## src/rtl/rf_wport_arbiter_pkg.sv

```systemverilog
// Shared register-file write-port types and constants.
// No logic; imported by the arbiter and its LU result queue.
// Backpressure: not applicable.
package rf_wport_arbiter_pkg;
    localparam int REG_ADDR_W = 5;
    localparam int REG_DATA_W = 32;

    typedef logic [REG_ADDR_W-1:0] reg_addr_bus;
    typedef logic [REG_DATA_W-1:0] reg_data_bus;

    localparam logic        WRITE_ENABLE  = 1'b1;
    localparam logic        WRITE_DISABLE = 1'b0;
    localparam reg_data_bus DATA_ZERO     = '0;
    localparam reg_addr_bus REG_ZERO_ADDR = '0;

    typedef struct packed {
        reg_addr_bus addr;
        reg_data_bus data;
    } lu_entry_t;
endpackage

```

## src/rtl/rf_wq_fifo.sv

```systemverilog
// LU result queue: sync FIFO with occupancy count and per-entry valid/address taps.
// Latency: head visible the cycle after push; pop takes effect at the clock edge.
// Backpressure: caller must not push when count == DEPTH.
module rf_wq_fifo
    import rf_wport_arbiter_pkg::*;
#(
    parameter  int DEPTH = 2,
    localparam int PW    = $clog2(DEPTH),
    localparam int CW    = PW + 1
) (
    input  logic                        clk,
    input  logic                        rst_n,
    input  logic                        push,
    input  lu_entry_t                   push_dat,
    input  logic                        pop,
    output lu_entry_t                   head_dat,
    output logic [CW-1:0]               count,
    output logic [DEPTH-1:0]            ent_vld,
    output reg_addr_bus [DEPTH-1:0]     ent_addr
);
    lu_entry_t       mem [DEPTH];
    logic [PW-1:0]   wr_ptr;
    logic [PW-1:0]   rd_ptr;
    logic [PW-1:0]   off;

    always_ff @(posedge clk or negedge rst_n) begin
        if (!rst_n) begin
            wr_ptr <= '0;
            rd_ptr <= '0;
            count  <= '0;
        end else begin
            if (push) wr_ptr <= wr_ptr + 1'b1;
            if (pop)  rd_ptr <= rd_ptr + 1'b1;
            case ({push, pop})
                2'b10:   count <= count + 1'b1;
                2'b01:   count <= count - 1'b1;
                default: count <= count;
            endcase
        end
    end

    always_ff @(posedge clk) begin
        if (push) mem[wr_ptr] <= push_dat;
    end

    assign head_dat = mem[rd_ptr];

    // An entry is live when its distance from the read pointer is below the occupancy.
    always_comb begin
        off      = '0;
        ent_vld  = '0;
        ent_addr = '0;
        for (int i = 0; i < DEPTH; i++) begin
            off         = PW'(i) - rd_ptr;
            ent_vld[i]  = (CW'(off) < count);
            ent_addr[i] = mem[i].addr;
        end
    end
endmodule

```

## src/rtl/rf_wport_arbiter.sv

```systemverilog
// Register-file write-port arbiter: wb first, then queued LU results, then LU bypass.
// Latency: 0 cycles combinational port mux; steal_o is registered.
// Backpressure: lu_ready_o drops while the LU queue is full (from registered state only).
module rf_wport_arbiter
    import rf_wport_arbiter_pkg::*;
#(
    parameter int DEPTH        = 2,
    parameter int STARVE_LIMIT = 4
) (
    input  logic        clk,
    input  logic        rst_n,
    input  logic        wb_w_reg_enable_i,
    input  reg_addr_bus wb_w_reg_addr_i,
    input  reg_data_bus wb_w_reg_data_i,
    input  logic        lu_valid_i,
    output logic        lu_ready_o,
    input  reg_addr_bus lu_reg_addr_i,
    input  reg_data_bus lu_reg_data_i,
    input  reg_addr_bus id_rs1_addr_i,
    input  reg_addr_bus id_rs2_addr_i,
    input  reg_addr_bus id_rd_addr_i,
    output logic        hazard_o,
    output logic        steal_o,
    output logic        w_reg_enable_o,
    output reg_addr_bus w_reg_addr_o,
    output reg_data_bus w_reg_data_o
);
    localparam int CW = $clog2(DEPTH) + 1;
    localparam int SW = $clog2(STARVE_LIMIT + 1);

    lu_entry_t              q_head;
    logic [CW-1:0]          q_count;
    logic [DEPTH-1:0]       q_vld;
    reg_addr_bus [DEPTH-1:0] q_addr;
    logic                   q_empty;
    logic                   lu_acc;
    logic                   lu_nz;
    logic                   push;
    logic                   pop;
    logic [SW-1:0]          starve_cnt;
    logic [SW-1:0]          starve_nxt;

    assign q_empty    = (q_count == '0);
    assign lu_ready_o = (q_count != CW'(DEPTH));
    assign lu_acc     = lu_valid_i & lu_ready_o;
    assign lu_nz      = (lu_reg_addr_i != REG_ZERO_ADDR);

    // Bypass is suppressed while reset is held so only wb reaches the port then.
    always_comb begin
        w_reg_enable_o = WRITE_DISABLE;
        w_reg_addr_o   = REG_ZERO_ADDR;
        w_reg_data_o   = DATA_ZERO;
        pop            = 1'b0;
        push           = 1'b0;
        if (wb_w_reg_enable_i) begin
            w_reg_enable_o = WRITE_ENABLE;
            w_reg_addr_o   = wb_w_reg_addr_i;
            w_reg_data_o   = wb_w_reg_data_i;
            push           = lu_acc & lu_nz;
        end else if (!q_empty) begin
            w_reg_enable_o = WRITE_ENABLE;
            w_reg_addr_o   = q_head.addr;
            w_reg_data_o   = q_head.data;
            pop            = 1'b1;
            push           = lu_acc & lu_nz;
        end else if (lu_acc && lu_nz && rst_n) begin
            w_reg_enable_o = WRITE_ENABLE;
            w_reg_addr_o   = lu_reg_addr_i;
            w_reg_data_o   = lu_reg_data_i;
        end
    end

    rf_wq_fifo #(.DEPTH(DEPTH)) u_wq (
        .clk      (clk),
        .rst_n    (rst_n),
        .push     (push),
        .push_dat ('{addr: lu_reg_addr_i, data: lu_reg_data_i}),
        .pop      (pop),
        .head_dat (q_head),
        .count    (q_count),
        .ent_vld  (q_vld),
        .ent_addr (q_addr)
    );

    always_comb begin
        hazard_o = 1'b0;
        for (int i = 0; i < DEPTH; i++) begin
            if (q_vld[i] &&
                ((id_rs1_addr_i != REG_ZERO_ADDR && q_addr[i] == id_rs1_addr_i) ||
                 (id_rs2_addr_i != REG_ZERO_ADDR && q_addr[i] == id_rs2_addr_i) ||
                 (id_rd_addr_i  != REG_ZERO_ADDR && q_addr[i] == id_rd_addr_i)))
                hazard_o = 1'b1;
        end
    end

    always_comb begin
        starve_nxt = starve_cnt;
        if (q_empty || pop)
            starve_nxt = '0;
        else if (wb_w_reg_enable_i && starve_cnt != SW'(STARVE_LIMIT))
            starve_nxt = starve_cnt + 1'b1;
    end

    always_ff @(posedge clk or negedge rst_n) begin
        if (!rst_n) begin
            starve_cnt <= '0;
            steal_o    <= 1'b0;
        end else begin
            starve_cnt <= starve_nxt;
            steal_o    <= (starve_nxt == SW'(STARVE_LIMIT));
        end
    end
endmodule

```

## config.mk

```make
export PLATFORM = ihp-sg13g2
export DESIGN_NAME = rf_wport_arbiter
export DESIGN_NICKNAME = d
export VERILOG_FILES = /design/src/rtl/rf_wport_arbiter_pkg.sv /design/src/rtl/rf_wq_fifo.sv /design/src/rtl/rf_wport_arbiter.sv
export SDC_FILE = /design/constraint.sdc
export NUM_CORES = 1
export LEC_CHECK = 0
export ABC_AREA = 1
export BUFFER_PORTS_ARGS = -buffer_cell sg13g2_buf_2
export CAP_MARGIN = 10
export CORE_ASPECT_RATIO = 1.75
export CORE_MARGIN = 35
export CORE_UTILIZATION = 45
export DETAILED_ROUTE_END_ITERATION = 10
export PLACE_DENSITY = 0.79
export SETUP_SLACK_MARGIN = 0.02
export SYNTH_ARGS = -nofsm -noshare
export SYNTH_HDL_FRONTEND = slang
export SYNTH_SLANG_ARGS = --single-unit
```

## constraint.sdc

```tcl
create_clock -name clk -period 1.3 [get_ports clk]
set_input_delay 0 -clock clk [delete_from_list [all_inputs] [get_ports clk]]
set_output_delay 0 -clock clk [all_outputs]
set_load 0.05 [all_outputs]
```

Word-level counts from Yosys, hierarchy flattened
Memory sizes are Yosys's and may differ from the RTL's.
Index checks and enable logic that the tools add are counted.
- bits in registers: 8
- memory bits (writable): 74
- output and inout port bits: 41
- logic and storage cells: 70
- memories kept: 1
- add/sub/neg operators: 7
- magnitude comparators: 2
- eq/ne operators: 11
- muxes and demuxes: 20
- bitwise operators: 2
- reduce and logical (&&, ||, !) cells: 22
- memories (memory ; depth ; width ; rd ports ; clocked after Yosys merged registers in ; write ports ; RTL line ; text):
    u_wq.mem ; 2 ; 37 ; 3 ; 0 ; 1 ; rf_wq_fifo.sv:21 ; lu_entry_t mem [DEPTH];
- operators with widths (cell ; count):
    $mux W32 ; 3
    $eq A5 B5 Y1 ; 6
    $reduce_bool A5 Y1 ; 4
    $mux W5 ; 3
    $logic_and A1 B1 Y1 ; 11
    $mux W1 ; 11
    $mux W3 ; 2
    $logic_or A1 B1 Y1 ; 5
    $lt A1 B2 Y1 ; 2
    $pmux W2 S2 ; 1
    $add A3 B1 Y3 const B ; 1
    $eq A3 B3 Y1 const B ; 1
    $ne A3 B3 Y1 const B ; 1
    $add A1 B1 Y1 const B ; 2
    $add A2 B1 Y2 const B ; 1
    $and A1 B1 Y1 ; 2
    $eq A2 B1 Y1 const B ; 1
    $eq A2 B2 Y1 const B ; 1
    $logic_not A2 Y1 ; 1
    $ne A2 B2 Y1 const B ; 1
    $reduce_bool A2 Y1 ; 1
    $sub A1 B1 Y1 const A ; 2
    $sub A2 B1 Y2 const B ; 1

Longest topological paths before layout
Gate-level depths: netlist of run 1.
- depth in word-level cells: 7
- gate-level depth with buffers: 11

Hierarchy
A second synthesis of run 1 with hierarchy kept.
- cells, all modules: 578
- area, all modules: 8851.1 µm²
- modules (own cells, without submodules) (module ; instances ; cells an instance ; area each (µm²) ; sequential area each (µm²)):
    rf_wq_fifo ; 1 ; 352 ; 6484.7 ; 3821.1
    rf_wport_arbiter ; 1 ; 226 ; 2366.4 ; 196.0

Worst setup path before layout of run 1
No wires, ideal clock.
- kind: flip-flop to output port
- from: register u_wq.count[0]
- to: output w_reg_addr_o[0]
- arrival time: 1.302 ns
- slack: -0.002 ns
- stages on the path, launching flop included: 11
- buffers on the path: 3
- path through: dfrbpq_1 buf_8 inv_2 nand2_2 and2_1 o21ai_1 nor2b_1 buf_4 buf_8 nand3_1 nand3_1
- cells in the longest elaborated chain, start to end: 7
- RTL lines (what ; RTL line ; text):
    start: declaration ; rf_wq_fifo.sv:17 ; output logic [CW-1:0] count,
    start signal: assignment ; rf_wq_fifo.sv:35 ; 2'b10: count <= count + 1'b1;
    start signal: assignment ; rf_wq_fifo.sv:36 ; 2'b01: count <= count - 1'b1;
    start signal: assignment ; rf_wq_fifo.sv:37 ; default: count <= count;
    $ne A2 B2 Y1 ; rf_wport_arbiter.sv:44 ; assign lu_ready_o = (q_count != CW'(DEPTH));
    net lu_ready_o ; rf_wport_arbiter.sv:16 ; output logic lu_ready_o,
    $and A1 B1 Y1 ; rf_wport_arbiter.sv:45 ; assign lu_acc = lu_valid_i & lu_ready_o;
    $logic_and A1 B1 Y1 (2 in a row) ; rf_wport_arbiter.sv:66 ; end else if (lu_acc && lu_nz && rst_n) begin
    $mux W5 ; rf_wport_arbiter.sv:66 ;
    $mux W5 ; rf_wport_arbiter.sv:60 ; end else if (!q_empty) begin
    $mux W5 ; rf_wport_arbiter.sv:55 ; if (wb_w_reg_enable_i) begin
    end: declaration ; rf_wport_arbiter.sv:25 ; output reg_addr_bus w_reg_addr_o,
The timed path passes the listed nets, and every way through them passes these cells.

Worst setup path after layout of run 1
- from: register u_wq.count[0]
- to: output w_reg_data_o[20]
- cells in the longest elaborated chain, start to end: 7
- RTL lines (what ; RTL line ; text):
    $ne A2 B2 Y1 ; rf_wport_arbiter.sv:44 ;
    $and A1 B1 Y1 ; rf_wport_arbiter.sv:45 ;
    $logic_and A1 B1 Y1 (2 in a row) ; rf_wport_arbiter.sv:66 ;
    $mux W32 ; rf_wport_arbiter.sv:66 ;
    $mux W32 (*) ; rf_wport_arbiter.sv:60 ;
    $mux W32 (*) ; rf_wport_arbiter.sv:55 ;
    end: declaration ; rf_wport_arbiter.sv:26 ; output reg_data_bus w_reg_data_o
Every way passes the cells marked *; elsewhere a longest branch is shown, timed or not.

==> metrics, run 1 <==
Crit-path slowest cell dfrbpq_2; first-pass GRT wire length 35100 um; number of failing hold endpoints at the final stage 0; post-DR wirelength/cell 26.7 um; vias in the first global route 4887; sequential share of the synthesized area 44.2%; switch share 30.4%; Rows 48; worst hold path class in -> async; Clk pwr share 19.8%; First DRT Iteration DRCs 458; clk slew on worst S/H paths 0.03 ns; Metal3 wire length 8680 um; all-layer global routing usage 6.99%; Worst Slack Setup Final -0.0602 ns; YS warnings 1; initial antenna violation count 0; leak pwr 0.505 uW; fmax 0.735 GHz; Final Critical Period 1.36 ns; number of synthesized register bits 82; die area 45800 um^2; largest net degree at the start of global routing 17; post-synthesis instance total 627; synthesized area 9080 um^2; combinational share of power 39.3%; die width 177 um; Final Cycle Share 105%; CTS tree built; CTS Buf Count 17; Via Count 5119; CP arrival 1.36 ns; htree depth 4; max-fanout violation count 1; pwr dens 1030 nW/um^2; CP bufs+invs 3; fill count 947; switching power 4150 uW; layout cell share with drive strength beyond 1 25.5%; root buf cell buf_8; Pre-Repair DR Iteration Count 4; Detailed Place HPWL 18400 um; Layout area overhead 45.7%; Initial Util 46.8%; nets 1008; Setup CP Type reg -> out; Slew Viols, Final 0; crit path max fanout 6; post-route setup TNS -0.496 ns; Pint 9490 uW; RSZ-0062 raised after global routing yes; Yosys cell types 24; CP endpoint kind output port; Mean Syn Cell Area 14.5 um^2; setup violators final 27; crit-path cells inv_8 -> nand2_2 -> and2_1 -> o21ai_1 -> nor2b_2 -> buf_8 -> nand3_1 -> nand2_2 -> buf_8; status finished with violations; Tapcells 0; # IOs 134; Worst Tran Pin Value 0.233 ns; WP data required 1.30 ns; GP Congestion 0.528; Slew HR 90.7%; I/O Buffers 133; Total Wirelength 24700 um; Clock Sinks 82; ant diodes 0; Metal2 WL 13900 um; DR WL Metal4 2150 um; CP Launch Type flip-flop; routed vias/inst 5.52; CORE AREA 19400 um^2; Skew-Pair Late Insertion Delay 0.30 ns; CTS Buffer Depth 2; max-cap violations 0; Top delay family on crit path simple AND/OR/NAND/NOR gates; grt total ovfl 0; Post-Route Skew 0.00608 ns; critical path's largest stage delay 0.22 ns; Tot Pwr 13600 uW; failing checks max-fanout violations, negative setup slack; Seq pwr share 40.9%; worst IR drop on VDD 34.5 mV; height of the die 258 um; Remaining DRCs 0; DRT antenna net count 0
flip-flops by register name, summed over array words and instances (netlist names):
register	flops
starve_cnt	3
steal_o	1
u_wq.count	2
u_wq.mem	74
u_wq.rd_ptr	1
u_wq.wr_ptr	1
synth_stat cells (all sizes together):
master | instances | area (um^2)
inv | 45 | 247
and2 | 2 | 18.1
buf | 49 | 648
tiehi | 1 | 7.26
dfrbpq | 82 | 4020
nand2b | 40 | 363
nor2b | 5 | 45.4
nand2 | 132 | 969
xnor2 | 24 | 348
nor2 | 34 | 254
and3 | 1 | 12.7
xor2 | 10 | 145
nor3 | 9 | 81.6
a22oi | 16 | 174
a21oi | 6 | 54.4
o21ai | 77 | 699
mux2 | 16 | 290
nand3 | 78 | 708
power by group through the flow:
stage               Sequential (uW)  Clock, uW  Combinational (uW)
floorplan                      5270          0                3500
global placement               5530          0                4190
detailed placement             5570          0                4260
CTS                            5550       2730                4980
global route                   5670       2830                5780
finish                         5570       2700                5360
logic make-up after synthesis:
| family | Yosys count | synth area share, % |
|---|---|---|
| AOI/OAI and AO/OA | 99 | 10.2 |
| xor gates and xnor gates | 34 | 5.43 |
| buffers and inverters | 94 | 9.85 |
| DFF | 82 | 44.2 |
| muxes | 16 | 3.20 |
| other | 1 | 0.0799 |
| and+or+nand+nor | 301 | 27.0 |
worst paths after layout:
kind,slack (ns),cells past startpoint,start,end
max,-0.06,9,u_wq.count[0],w_reg_data_o[20]
min in group clk,0.13,4,wb_w_reg_enable_i,u_wq.wr_ptr
min reg2reg,0.29,2,u_wq.mem[1][30],u_wq.mem[1][30]
max reg2reg,0.01,10,u_wq.count[0],u_wq.mem[1][18]
max in group asynchronous,1.15,2,rst_n,starve_cnt[0]
min,0.13,2,rst_n,u_wq.count[0]
layout by cell type, fill, tap and decap left out, drive strengths merged, types with 9 or more instances in the layout:
cell	netlist	final
buf	49	225
nand2	132	132
dfrbpq	82	82
nand3	78	78
o21ai	77	77
tiehi	1	74
inv	45	59
nand2b	40	40
dlygate4sd3	0	37
nor2	34	34
xnor2	24	24
mux2	16	16
a22oi	16	16
xor2	10	10
nor3	9	9
area by class of cell:
class	instances	area [um^2]	area share [%]
clock buffer	17	749	5.67
clock inverter	14	76.2	0.576
inverter	45	259	1.96
multi-input combinational	450	4240	32.1
sequential	82	4040	30.5
tie	74	537	4.06
timing repair buffer	245	3330	25.1
repair_timing:
item,4_1_cts,5_1_grt
pin swaps,12,9
hold endpoints to repair,74,0
hold buffers,37,0
cloned,0,0
setup buffers,11,1
setup endpoints to repair,39,104
resized for setup,101,67
through the flow:
stage | setup slack (ns) | std cells | hold WS, ns | instance area, um^2 | util, %
after floorplan | 0.0120 | 700 | 0.0970 | 9620 | -
final | -0.0602 | 927 | 0.127 | 13200 | 68.1
after detailed placement | 0.0618 | 847 | 0.207 | 10700 | 55.2
after global placement | 0.0957 | 847 | 0.203 | 10700 | 55.2
after CTS | -0.0131 | 926 | 0.111 | 12900 | 66.3
after global routing | -0.162 | 927 | 0.135 | 13200 | 68.1
routing by layer:
layer / vias up / GRT usage (%) / part of all wire, %
Metal4: 5 / 1.04 / 8.7
Metal5: - / 0 / 0.11
Metal3: 218 / 8.68 / 35
Metal1: 2620 / - / -
Metal2: 2276 / 19.6 / 56
No activity file was read; power rests on OpenSTA's default activity.
==> run 2: changes to the inputs <==
BUFFER_PORTS_ARGS = default   (was -buffer_cell sg13g2_buf_2)
CTS_CLUSTER_DIAMETER = 100   (was default)
DONT_BUFFER_PORTS = 1   (was default)
PLACE_DENSITY = 0.71   (was 0.79)
SKIP_CTS_REPAIR_TIMING = 1   (was default)
==> run 2 against run 1 <==
The run still ends with max-fanout violations, negative setup slack unresolved. Clock-buffer cell count unchanged. Final area down 7.4%. Sequential power about the same. Worst setup slack worse by 0.042 ns. First-iteration DRC count down 33%. Utilization down 5.1 points. Fmax down 3.0%.
==> metrics, run 2 (same netlist as run 1, synthesis figures left out) <==
Setup CP Type reg -> out; CORE AREA 19400 um^2; CTS tree built; commonest non-fill, non-tap cell in the layout nand2_1; Detailed Place HPWL 18600 um; height of the die 258 um; routed vias/inst 5.65; register area 4040 um^2; Rows 48; Skew-Pair Late Insertion Delay 0.30 ns; crit path max fanout 3; Metal2 WL 13100 um; leak pwr 0.549 uW; number of failing hold endpoints at the final stage 0; Worst Slack Setup Final -0.103 ns; R2R Setup Slk 0.09 ns; Via Count 4735; Place WS -0.133 ns; most frequent cells in the layout 116 x nand2_1, 78 x nand3_1, 77 x o21ai_1; failing checks max-fanout violations, negative setup slack; # IOs 134; fill count 993; Worst Tran Pin Value 0.248 ns; max-cap violations 0; root buf cell buf_8; worst IR drop on VDD 16.7 mV; WP data required 1.30 ns; die area 45800 um^2; max-fanout violation count 1; CTS Buffer Depth 2; first-pass GRT wire length 32700 um; htree depth 4; Remaining DRCs 0; Metal3 wire length 9200 um; max reg flops 74; DRT antenna net count 0; ant diodes 0; Pre-Repair DR Iteration Count 4; Total Wirelength 23900 um; worst hold path class in -> reg; Slew HR 90.1%; biggest regs u_wq.mem: 74 flops, starve_cnt: 3 flops, u_wq.count: 2 flops; CP endpoint kind output port; most flop-heavy register u_wq.mem; pwr dens 1090 nW/um^2; Final Cycle Share 108%; Clock Sinks 82; Tot Pwr 13400 uW; post-DR wirelength/cell 28.5 um; GP Congestion 0.541; status finished with violations; footprint of the multi-input gates 4240 um^2; largest net degree at the start of global routing 41; post-route setup TNS -1.69 ns; grt total ovfl 0; all-layer global routing usage 6.53%; initial antenna violation count 0; die width 177 um; CP Launch Type flip-flop; DR WL Metal4 1520 um; Layout area overhead 34.8%; RSZ-0062 raised after global routing yes; Post-Route Skew 0.00795 ns; Initial Util 46.8%; Final Critical Period 1.40 ns; fmax 0.713 GHz; Slew Viols, Final 0; CTS Buf Count 17; Tapcells 0; layout cell share with drive strength beyond 1 15.9%; nets 919; vias in the first global route 4435; I/O Buffers 0; clk slew on worst S/H paths 0.03 ns; setup violators final 34; CP arrival 1.40 ns; First DRT Iteration DRCs 305
-- run 2: final cells by class --
cell class	count	share of cell area [%]
clock inverter	14	0.622
timing repair buffer	156	19.2
inverter	45	2.10
clock buffer	17	6.12
sequential	82	33.0
tie	74	4.39
multi-input combinational	450	34.6
-- run 2: per-stage QoR --
step	std cells	utilization, %	hold slack [ns]	cell area [um^2]
2_1_floorplan	700	-	0.0970	9620
3_3_place_gp	750	52.5	0.105	10200
3_5_place_dp	750	52.5	0.105	10200
4_1_cts	781	56.8	-0.209	11000
5_1_grt	838	63.1	0.0675	12200
6_report	838	63.1	0.0141	12200
-- run 2: final timing paths --
check | startpoint | cells after the start | endpoint
worst max register to register | u_wq.count[0] | 10 | u_wq.mem[1][22]
min in group asynchronous | rst_n | 1 | steal_o
worst min register to register | u_wq.mem[0][7] | 2 | u_wq.mem[0][7]
worst min-delay path | wb_w_reg_enable_i | 3 | starve_cnt[1]
max in group asynchronous | rst_n | 1 | u_wq.rd_ptr
worst max-delay path | u_wq.count[0] | 10 | w_reg_data_o[6]
-- run 2: routing by layer --
metal   track usage (%)  share of wire (%)  up-vias
Metal3             9.06                 39      164
Metal1                -                  -     2440
Metal5                0              0.021        -
Metal2             17.9                 55     2129
Metal4            0.126                6.3        2
-- run 2: power breakdown --
group	internal, uW	total, uW	switching, uW
sequential	5040	5590	553
combinational	2390	5090	2700
clock	1870	2710	836
total	9300	13400	4090
-- run 2: worst max-delay path: stages, from the launching register on --
cell and delay [ns]:
dfrbpq_2 0.22, inv_8 0.03, nand2_2 0.03, and2_1 0.08
o21ai_1 0.09, nor2b_2 0.13, buf_2 0.12, buf_2 0.08
nand3_1 0.10, a21oi_2 0.11, buf_8 0.10
==> run 3: changes to the inputs <==
--- a/constraint.sdc
+++ b/constraint.sdc
@@ -3,2 +3,2 @@
 set_output_delay 0 -clock clk [all_outputs]
-set_load 0.05 [all_outputs]
+set_load 0.01 [all_outputs]
==> run 3 against run 2 <==
The flow still finishes with violations (max-fanout violations, negative setup slack). Sequential share of layout area rose by 1.4 points. Via count decreased by 1.9%. Critical path depth decreased by 3. Final area decreased by 4.4%. Worst hold slack better by 0.0096 ns. Clock-buffer cell count unchanged. Register-to-register slack worse by 0.04 ns. Die area unchanged. Utilization decreased by 2.8 points. Sequential power hardly changed. Clock power barely moved. Combinational power is 20% lower. Critical endpoint is now w_reg_data_o[19].
==> metrics, run 3 (same netlist as run 1, synthesis figures left out) <==
status finished with violations; failing checks max-fanout violations, negative setup slack; Remaining DRCs 0; all-layer global routing usage 6.45%; post-route setup TNS -0.000453 ns; Cells after DPL 710; Metal2 WL 13100 um; Pre-Repair DR Iteration Count 4; crit path max fanout 7; fmax 0.769 GHz; Tot Pwr 12400 uW; I/O Buffers 0; CP endpoint kind output port; leak pwr 0.576 uW; WP data required 1.30 ns; setup violators final 2; max-fanout violation count 1; root buf cell buf_8; Worst Slack Setup Final -0.000395 ns; nets 875; Final Critical Period 1.30 ns; htree depth 4; max-cap violations 0; vias in the first global route 4263; Slew Viols, Final 0; RR Startpoint u_wq.count[0]; worst reg-to-reg path cell count 10; Rows 48; CTS Buffer Depth 2; most flop-heavy register u_wq.mem; Worst Tran Pin Value 0.248 ns; ant diodes 0; Skew-Pair Late Insertion Delay 0.30 ns; pwr dens 1060 nW/um^2; Initial Util 46.8%; crit path to w_reg_data_o[19]; initial antenna violation count 0; Final Cycle Share 100%; Detailed Place HPWL 18200 um; Total Wirelength 23600 um; Setup CP Type reg -> out; routed vias/inst 5.85; worst hold slack 0.0237 ns; CORE AREA 19400 um^2; most frequent cells in the layout 114 x nand2_1, 79 x dfrbpq_1, 78 x nand3_1; RSZ-0062 raised after global routing yes; Metal3 wire length 9250 um; CP startpoint u_wq.count[0]; largest net degree at the start of global routing 41; height of the die 258 um; R2R Setup Slk 0.05 ns; worst IR drop on VDD 11.4 mV; post-DR wirelength/cell 29.7 um; CTS Buf Count 17; GP Congestion 0.536; CP Launch Type flip-flop; First DRT Iteration DRCs 261; Clock Sinks 82; clk slew on worst S/H paths 0.03 ns; grt total ovfl 0; Slew HR 90.1%; CP arrival 1.30 ns; worst hold path class in -> reg; Layout area overhead 28.9%; Finished Layout Cells 794; biggest regs u_wq.mem: 74 flops, starve_cnt: 3 flops, u_wq.count: 2 flops; DRT antenna net count 0; layout cell share with drive strength beyond 1 11.7%; reg-to-reg endpoint u_wq.mem[1][5]; die width 177 um; DR WL Metal4 1180 um; die area 45800 um^2; commonest non-fill, non-tap cell in the layout nand2_1; max reg flops 74; number of failing hold endpoints at the final stage 0; Post-Route Skew 0.0111 ns; CTS tree built; # IOs 134; Via Count 4646; first-pass GRT wire length 31900 um; Tapcells 0
[run 3: changes by cell type in the layout (fill, tap and decap cells not counted), sizes merged]
cell,before,now
dlygate4sd3,39,38
buf,134,91
[run 3: worst min path at each step]
stage          slack [ns]               to  cells after the start               start
2_1_floorplan        0.09  w_reg_data_o[4]                      2  wb_w_reg_data_i[4]
3_3_place_gp         0.10          steal_o                      0               rst_n
3_5_place_dp         0.11          steal_o                      0               rst_n
4_1_cts             -0.23          steal_o                      0               rst_n
5_1_grt              0.06    starve_cnt[1]                      3   wb_w_reg_enable_i
6_report             0.02    starve_cnt[1]                      3   wb_w_reg_enable_i
[run 3: metrics by stage]
step                utilization [%]  area, um^2  setup WS [ns]
finish                         60.3       11700      -0.000395
floorplan                         -        9610          0.219
global placement               48.6        9440         0.0751
detailed placement             48.6        9440         0.0426
CTS                            52.9       10300         -0.306
global route                   60.3       11700         -0.104
[run 3: report_power, final]
group | internal (uW) | total, uW | switching [uW]
registers | 5020 | 5570 | 552
clock network | 1870 | 2710 | 835
logic | 2060 | 4080 | 2020
total | 8950 | 12400 | 3400
[run 3: metal layers]
metal / track usage (%) / share of wire, % / up-vias
Metal4: 0.446 / 5.0 / 0
Metal2: 17.0 / 56 / 2134
Metal1: - / - / 2359
Metal5: 0 / 0 / -
Metal3: 9.23 / 39 / 153
[run 3: critical path, stage by stage (launching register included)]
cell and delay [ns]:
dfrbpq_2 0.21, buf_1 0.14, nor2_2 0.05, nor2_1 0.10
buf_4 0.16, buf_2 0.12, nand3_1 0.10, nand3_1 0.12
[run 3: final cells by class]
type	count	area, um^2
timing repair buffer	112	1830
inverter	45	250
fill	996	7710
tie	74	537
multi-input combinational	450	4240
clock buffer	17	749
sequential	82	4020
clock inverter	14	76.2
